<file path="src/rtl/snoop_flush_tx.sv">
// snoop_flush_tx
//   Per-cache transmitter for the shared 12-bit snooping data bus. Queues
//   flush/reply words from the cache controller, drives the head word onto
//   this cache's lane toward the data-bus arbiter, detects grant by
//   comparing the arbiter output with our own lane, holds the word for
//   HOLD_CYCLES consecutive granted cycles and then pulses done.
//
// Ports
//   clk        in   clock, rising edge
//   rst_n      in   asynchronous active-low reset
//   req_valid  in   controller offers a word
//   req_ready  out  FIFO has room (count < DEPTH)
//   req_op     in   2-bit message type (00 is discarded)
//   req_addr   in   4-bit block address
//   req_data   in   4-bit data nibble
//   bus_in     in   arbiter output, as seen by every cache
//   bus_tx     out  this cache's lane to the arbiter (registered)
//   done       out  one-cycle pulse when the head word completes (registered)
//   done_addr  out  address of the completed word (registered)
//   starve     out  head word has waited MAX_WAIT ungranted cycles (registered)
module snoop_flush_tx #(
  parameter int DEPTH       = 2,
  parameter int HOLD_CYCLES = 2,
  parameter int MAX_WAIT    = 8
) (
  input  logic        clk,
  input  logic        rst_n,
  input  logic        req_valid,
  output logic        req_ready,
  input  logic [1:0]  req_op,
  input  logic [3:0]  req_addr,
  input  logic [3:0]  req_data,
  input  logic [11:0] bus_in,
  output logic [11:0] bus_tx,
  output logic        done,
  output logic [3:0]  done_addr,
  output logic        starve
);

  localparam int PW = $clog2(DEPTH);
  localparam int CW = $clog2(DEPTH + 1);

  typedef enum logic [1:0] {IDLE, DRIVE, HOLD} state_t;

  state_t        state_q, state_d;
  logic [9:0]    mem_q [DEPTH];
  logic [PW-1:0] wr_ptr_q, rd_ptr_q;
  logic [CW-1:0] count_q;
  logic [11:0]   bus_tx_q, bus_tx_d;
  logic          done_q, done_d;
  logic [3:0]    done_addr_q, done_addr_d;
  logic          starve_q, starve_d;
  logic [7:0]    wait_q, wait_d;
  logic [3:0]    hold_q, hold_d;
  logic          push, finish, granted;
  logic [9:0]    head;

  // Ready depends only on occupancy; a pop in the same cycle does not
  // open a slot early.
  assign req_ready = (count_q < CW'(DEPTH));
  // Op 00 is handshaken but never stored.
  assign push      = req_valid && req_ready && (req_op != 2'b00);
  assign head      = mem_q[rd_ptr_q];
  // The arbiter forwards the winning lane, so seeing our own word on the
  // bus means we own it this cycle.
  assign granted   = (state_q != IDLE) && (bus_in == bus_tx_q);

  assign bus_tx    = bus_tx_q;
  assign done      = done_q;
  assign done_addr = done_addr_q;
  assign starve    = starve_q;

  // Storage carries no reset: contents are meaningless while count is 0.
  always_ff @(posedge clk) begin
    if (push) mem_q[wr_ptr_q] <= {req_op, req_addr, req_data};
  end

  always_comb begin
    state_d     = state_q;
    bus_tx_d    = bus_tx_q;
    done_d      = 1'b0;
    done_addr_d = done_addr_q;
    starve_d    = starve_q;
    wait_d      = wait_q;
    hold_d      = hold_q;
    finish      = 1'b0;
    case (state_q)
      IDLE: begin
        wait_d = '0;
        if (count_q != '0) begin
          bus_tx_d = {2'b01, head};
          state_d  = DRIVE;
        end
      end
      DRIVE: begin
        if (granted) begin
          hold_d   = 4'd1;
          wait_d   = '0;
          starve_d = 1'b0;
          if (HOLD_CYCLES == 1) finish = 1'b1;
          else                  state_d = HOLD;
        end else begin
          if (wait_q < 8'(MAX_WAIT)) wait_d = wait_q + 8'd1;
          if (wait_d == 8'(MAX_WAIT)) starve_d = 1'b1;
        end
      end
      HOLD: begin
        if (granted) begin
          hold_d = hold_q + 4'd1;
          if (hold_d == 4'(HOLD_CYCLES)) finish = 1'b1;
        end else begin
          // Preempted: the granted run must start over from scratch.
          state_d = DRIVE;
          hold_d  = '0;
        end
      end
      default: state_d = IDLE;
    endcase
    if (finish) begin
      done_d      = 1'b1;
      done_addr_d = head[7:4];
      bus_tx_d    = '0;
      state_d     = IDLE;
    end
  end

  always_ff @(posedge clk or negedge rst_n) begin
    if (!rst_n) begin
      state_q     <= IDLE;
      wr_ptr_q    <= '0;
      rd_ptr_q    <= '0;
      count_q     <= '0;
      bus_tx_q    <= '0;
      done_q      <= 1'b0;
      done_addr_q <= '0;
      starve_q    <= 1'b0;
      wait_q      <= '0;
      hold_q      <= '0;
    end else begin
      state_q     <= state_d;
      bus_tx_q    <= bus_tx_d;
      done_q      <= done_d;
      done_addr_q <= done_addr_d;
      starve_q    <= starve_d;
      wait_q      <= wait_d;
      hold_q      <= hold_d;
      // DEPTH is a power of two, so pointers wrap by natural overflow.
      if (push)   wr_ptr_q <= wr_ptr_q + PW'(1);
      if (finish) rd_ptr_q <= rd_ptr_q + PW'(1);
      case ({push, finish})
        2'b10:   count_q <= count_q + CW'(1);
        2'b01:   count_q <= count_q - CW'(1);
        default: count_q <= count_q;
      endcase
    end
  end

endmodule
</file>
<file path="config.mk">
export PLATFORM = ihp-sg13g2
export DESIGN_NAME = snoop_flush_tx
export DESIGN_NICKNAME = d
export VERILOG_FILES = /design/src/rtl/snoop_flush_tx.sv
export SDC_FILE = /design/constraint.sdc
export NUM_CORES = 1
export LEC_CHECK = 0
export ABC_AREA = 1
export BUFFER_PORTS_ARGS = -buffer_cell sg13g2_buf_2
export CAP_MARGIN = 20
export CELL_PAD_IN_SITES_DETAIL_PLACEMENT = 1
export CELL_PAD_IN_SITES_GLOBAL_PLACEMENT = 2
export CORE_ASPECT_RATIO = 1.5
export CORE_MARGIN = 20
export CORE_UTILIZATION = 33
export DETAILED_ROUTE_END_ITERATION = 16
export PLACE_DENSITY_LB_ADDON = 0.3
export SLEW_MARGIN = 20
export SYNTH_ARGS = -nofsm -noshare
export SYNTH_HDL_FRONTEND = slang
export SYNTH_SLANG_ARGS = --single-unit
export TNS_END_PERCENT = 10
</file>
<file path="constraint.sdc">
create_clock -name clk -period 1.2 [get_ports clk]
set_input_delay 0.36 -clock clk [delete_from_list [all_inputs] [get_ports clk]]
set_output_delay 0.36 -clock clk [all_outputs]
set_load 0.02 [all_outputs]
</file>
==> metrics <==
Root Buffer buf_8; Critical Path Sink Type register; Wirelength per Cell 22.9 um; count leader, synth nand2_1; Seq cells post-synth 55; Max-Cap Viols 0; layout net count 440; Clk Latency, worst-skew pair 0.18 ns; CP max FO 7; Critical Path RT 1.26 ns; drt first pass iters 6; Die Width 140 um; final core occ 42.4%; Ports 44; share of cells above drive strength 1 23.7%; Yosys top cell by area dfrbpq_1; final setup margin 0.0507 ns; row cnt 38; die area 26500 um2; Lkg Pwr 506 nW; Initial Util 34.6%; Final Skew 0.00268 ns; fmax 870 MHz; maximum vdd drop 9.74 mV; Arrival @ worst endpoint 1.21 ns; Vias/cell 5.36; CTS clk-pin slew, worst paths 0.03 ns; sequential area share after synthesis 54.6%; Final period util 95.8%; hold-fix buffers at CTS 0; ANT cells 0; Post-DRT Antenna Nets 0; Detailed Route WL 9.46 mm; Synth area leaders dfrbpq_1 55%, nand2_1 9.3%, o21ai_1 6.1%; core area 14300 um2; via count 2221; Setup CP Type in2reg; post-synthesis instance total 317; max-fanout violation count 0; synthesized area 4940 um2; max_slew headroom 90.2%; GP Congestion 0.487; HP Class reg2reg; Unique masters post-synth 24; area grow syn2layout 22.6%; wire length on Metal3 3.64 mm; RSZ-0062 raised after global routing yes; critical-path cell list buf_2 -> xnor2_1 -> nand2_1 -> nor2_2 -> nand2_2 -> nor2_2 -> nand3_1 -> buf_4 -> buf_8 -> nand3_1 -> nand2_1; post-DP HPWL 7.71 mm; fin area 6050 um2; worst slew pin tran 0.244 ns; placed cell areas 5620 um2; GRT Overall Usage 5.19%; vias in the first global route 2382; Power Density 820 nW/um2; Startpoint Class input port; global-route wire length before repair 15.2 mm; Final Hold Viols 0; Setup WS pre-CTS -0.189 ns; Synth top area share 54.6%; top_reg_cell synth dfrbpq_1; DRC errors left 0; post-route setup TNS 0 ns; max-slew violations 0; CTS tree done; Setup Viol. Count Final 0; CTS HTree Levels 3; DR WL Metal4 26 um; Syn Area/Cell 15.6 um2; Die H 190 um; max incr delay on CP 0.13 ns; TritonCTS buffer count 9; outcome completed; Final min period 1.15 ns; wl on Metal2 5.79 mm; synth warn 1; Clock Tree Buf Depth 2; initial antenna violation count 0; largest net degree at the start of global routing 9; total grt overflow 0; most frequent cells after synthesis 63 x nand2_1, 55 x dfrbpq_1, 35 x inv_1; Critical-path top delay cell buf_4; CTS Sinks 55; num tapcells 0; 1st-iter DRT viols 54; FILL cells 1029; port buffer count 42
path summary, 6_finish.rpt:
check | from | to | slack [ns] | cells past startpoint
min reg2reg | done_addr[1] | done_addr[1] | 0.29 | 2
max | bus_in[6] | bus_tx[8] | 0.05 | 11
max in group asynchronous | rst_n | done_addr[2] | 0.48 | 2
max reg2reg | bus_tx[10] | bus_tx[8] | 0.08 | 10
min in group asynchronous | rst_n | wait_q[2] | 0.41 | 1
min | done_addr[1] | done_addr[1] | 0.29 | 2
layout by cell type (no fill, tap or decap), drive strengths merged:
cell type	instances
buf	89
nand2	64
dfrbpq	55
inv	39
nor2	35
o21ai	33
tiehi	20
nand3	17
a21oi	14
nor2b	13
xnor2	10
nand2b	9
mux2	4
xor2	3
nand4	3
nor3	2
nand3b	2
nor4	1
tielo	1
stage by stage:
step           power [mW]  hold slack (ns)  std cells
2_1_floorplan        3.50            0.266        336
3_3_place_gp         3.90            0.276        401
3_5_place_dp         3.90            0.280        401
4_1_cts              4.92            0.290        411
5_1_grt              5.20            0.297        414
6_report             4.96            0.288        414
cells by family (layout without fill, tap and decap cells):
logic type	Yosys count	count (layout)	synth area share (%)
xor+xnor	13	13	3.82
flops	55	55	54.6
compound gates	47	47	8.64
simple gates	146	146	24.2
buf+inv	50	128	7.02
mux	4	4	1.47
other cells	2	21	0.294
routing by layer:
metal,track usage [%],vias to the layer above,part of all wire [%]
Metal4,0,2,0.27
Metal5,0,-,0.074
Metal3,7.27,12,38
Metal2,14.3,984,61
Metal1,-,1223,-
layout make-up:
type / instances / area, um2 / area share (%)
Clock buffer: 9 / 212 / 3.51
Clock inverter: 1 / 5.44 / 0.0899
Inverter: 38 / 232 / 3.84
Multi-Input combinational cell: 210 / 1940 / 32.0
Sequential cell: 55 / 2700 / 44.7
Tie cell: 21 / 152 / 2.52
Timing Repair Buffer: 80 / 811 / 13.4
where the power goes:
| group | internal [mW] | switching, mW | total, mW |
|---|---|---|---|
| clock | 0.555 | 0.440 | 0.996 |
| sequential | 2.80 | 0.135 | 2.93 |
| combinational | 0.430 | 0.602 | 1.03 |
| total | 3.78 | 1.18 | 4.96 |
critical path, delay by kind of cell:
kind | cells | cell delay [ns]
buffers and inverters | 3 | 0.28
AND/OR/NAND/NOR | 7 | 0.50
XOR/XNOR | 1 | 0.09
repair_timing:
action | CTS | global route
gates resized for setup | 1 | 32
setup endpoints to repair | 1 | 25
endpoints found under the hold margin | 0 | 0
pin swaps | 0 | 10
setup buffers | 0 | 3
registers in the layout, indices dropped and copies added, names as in the netlist:
signal and cells:
bus_tx 11, count_q 2, done 1, done_addr 4, hold_q 4, mem_q 20
rd_ptr_q 1, starve 1, state_q 2, wait_q 8, wr_ptr_q 1
No activity file was read; power rests on OpenSTA's default activity.
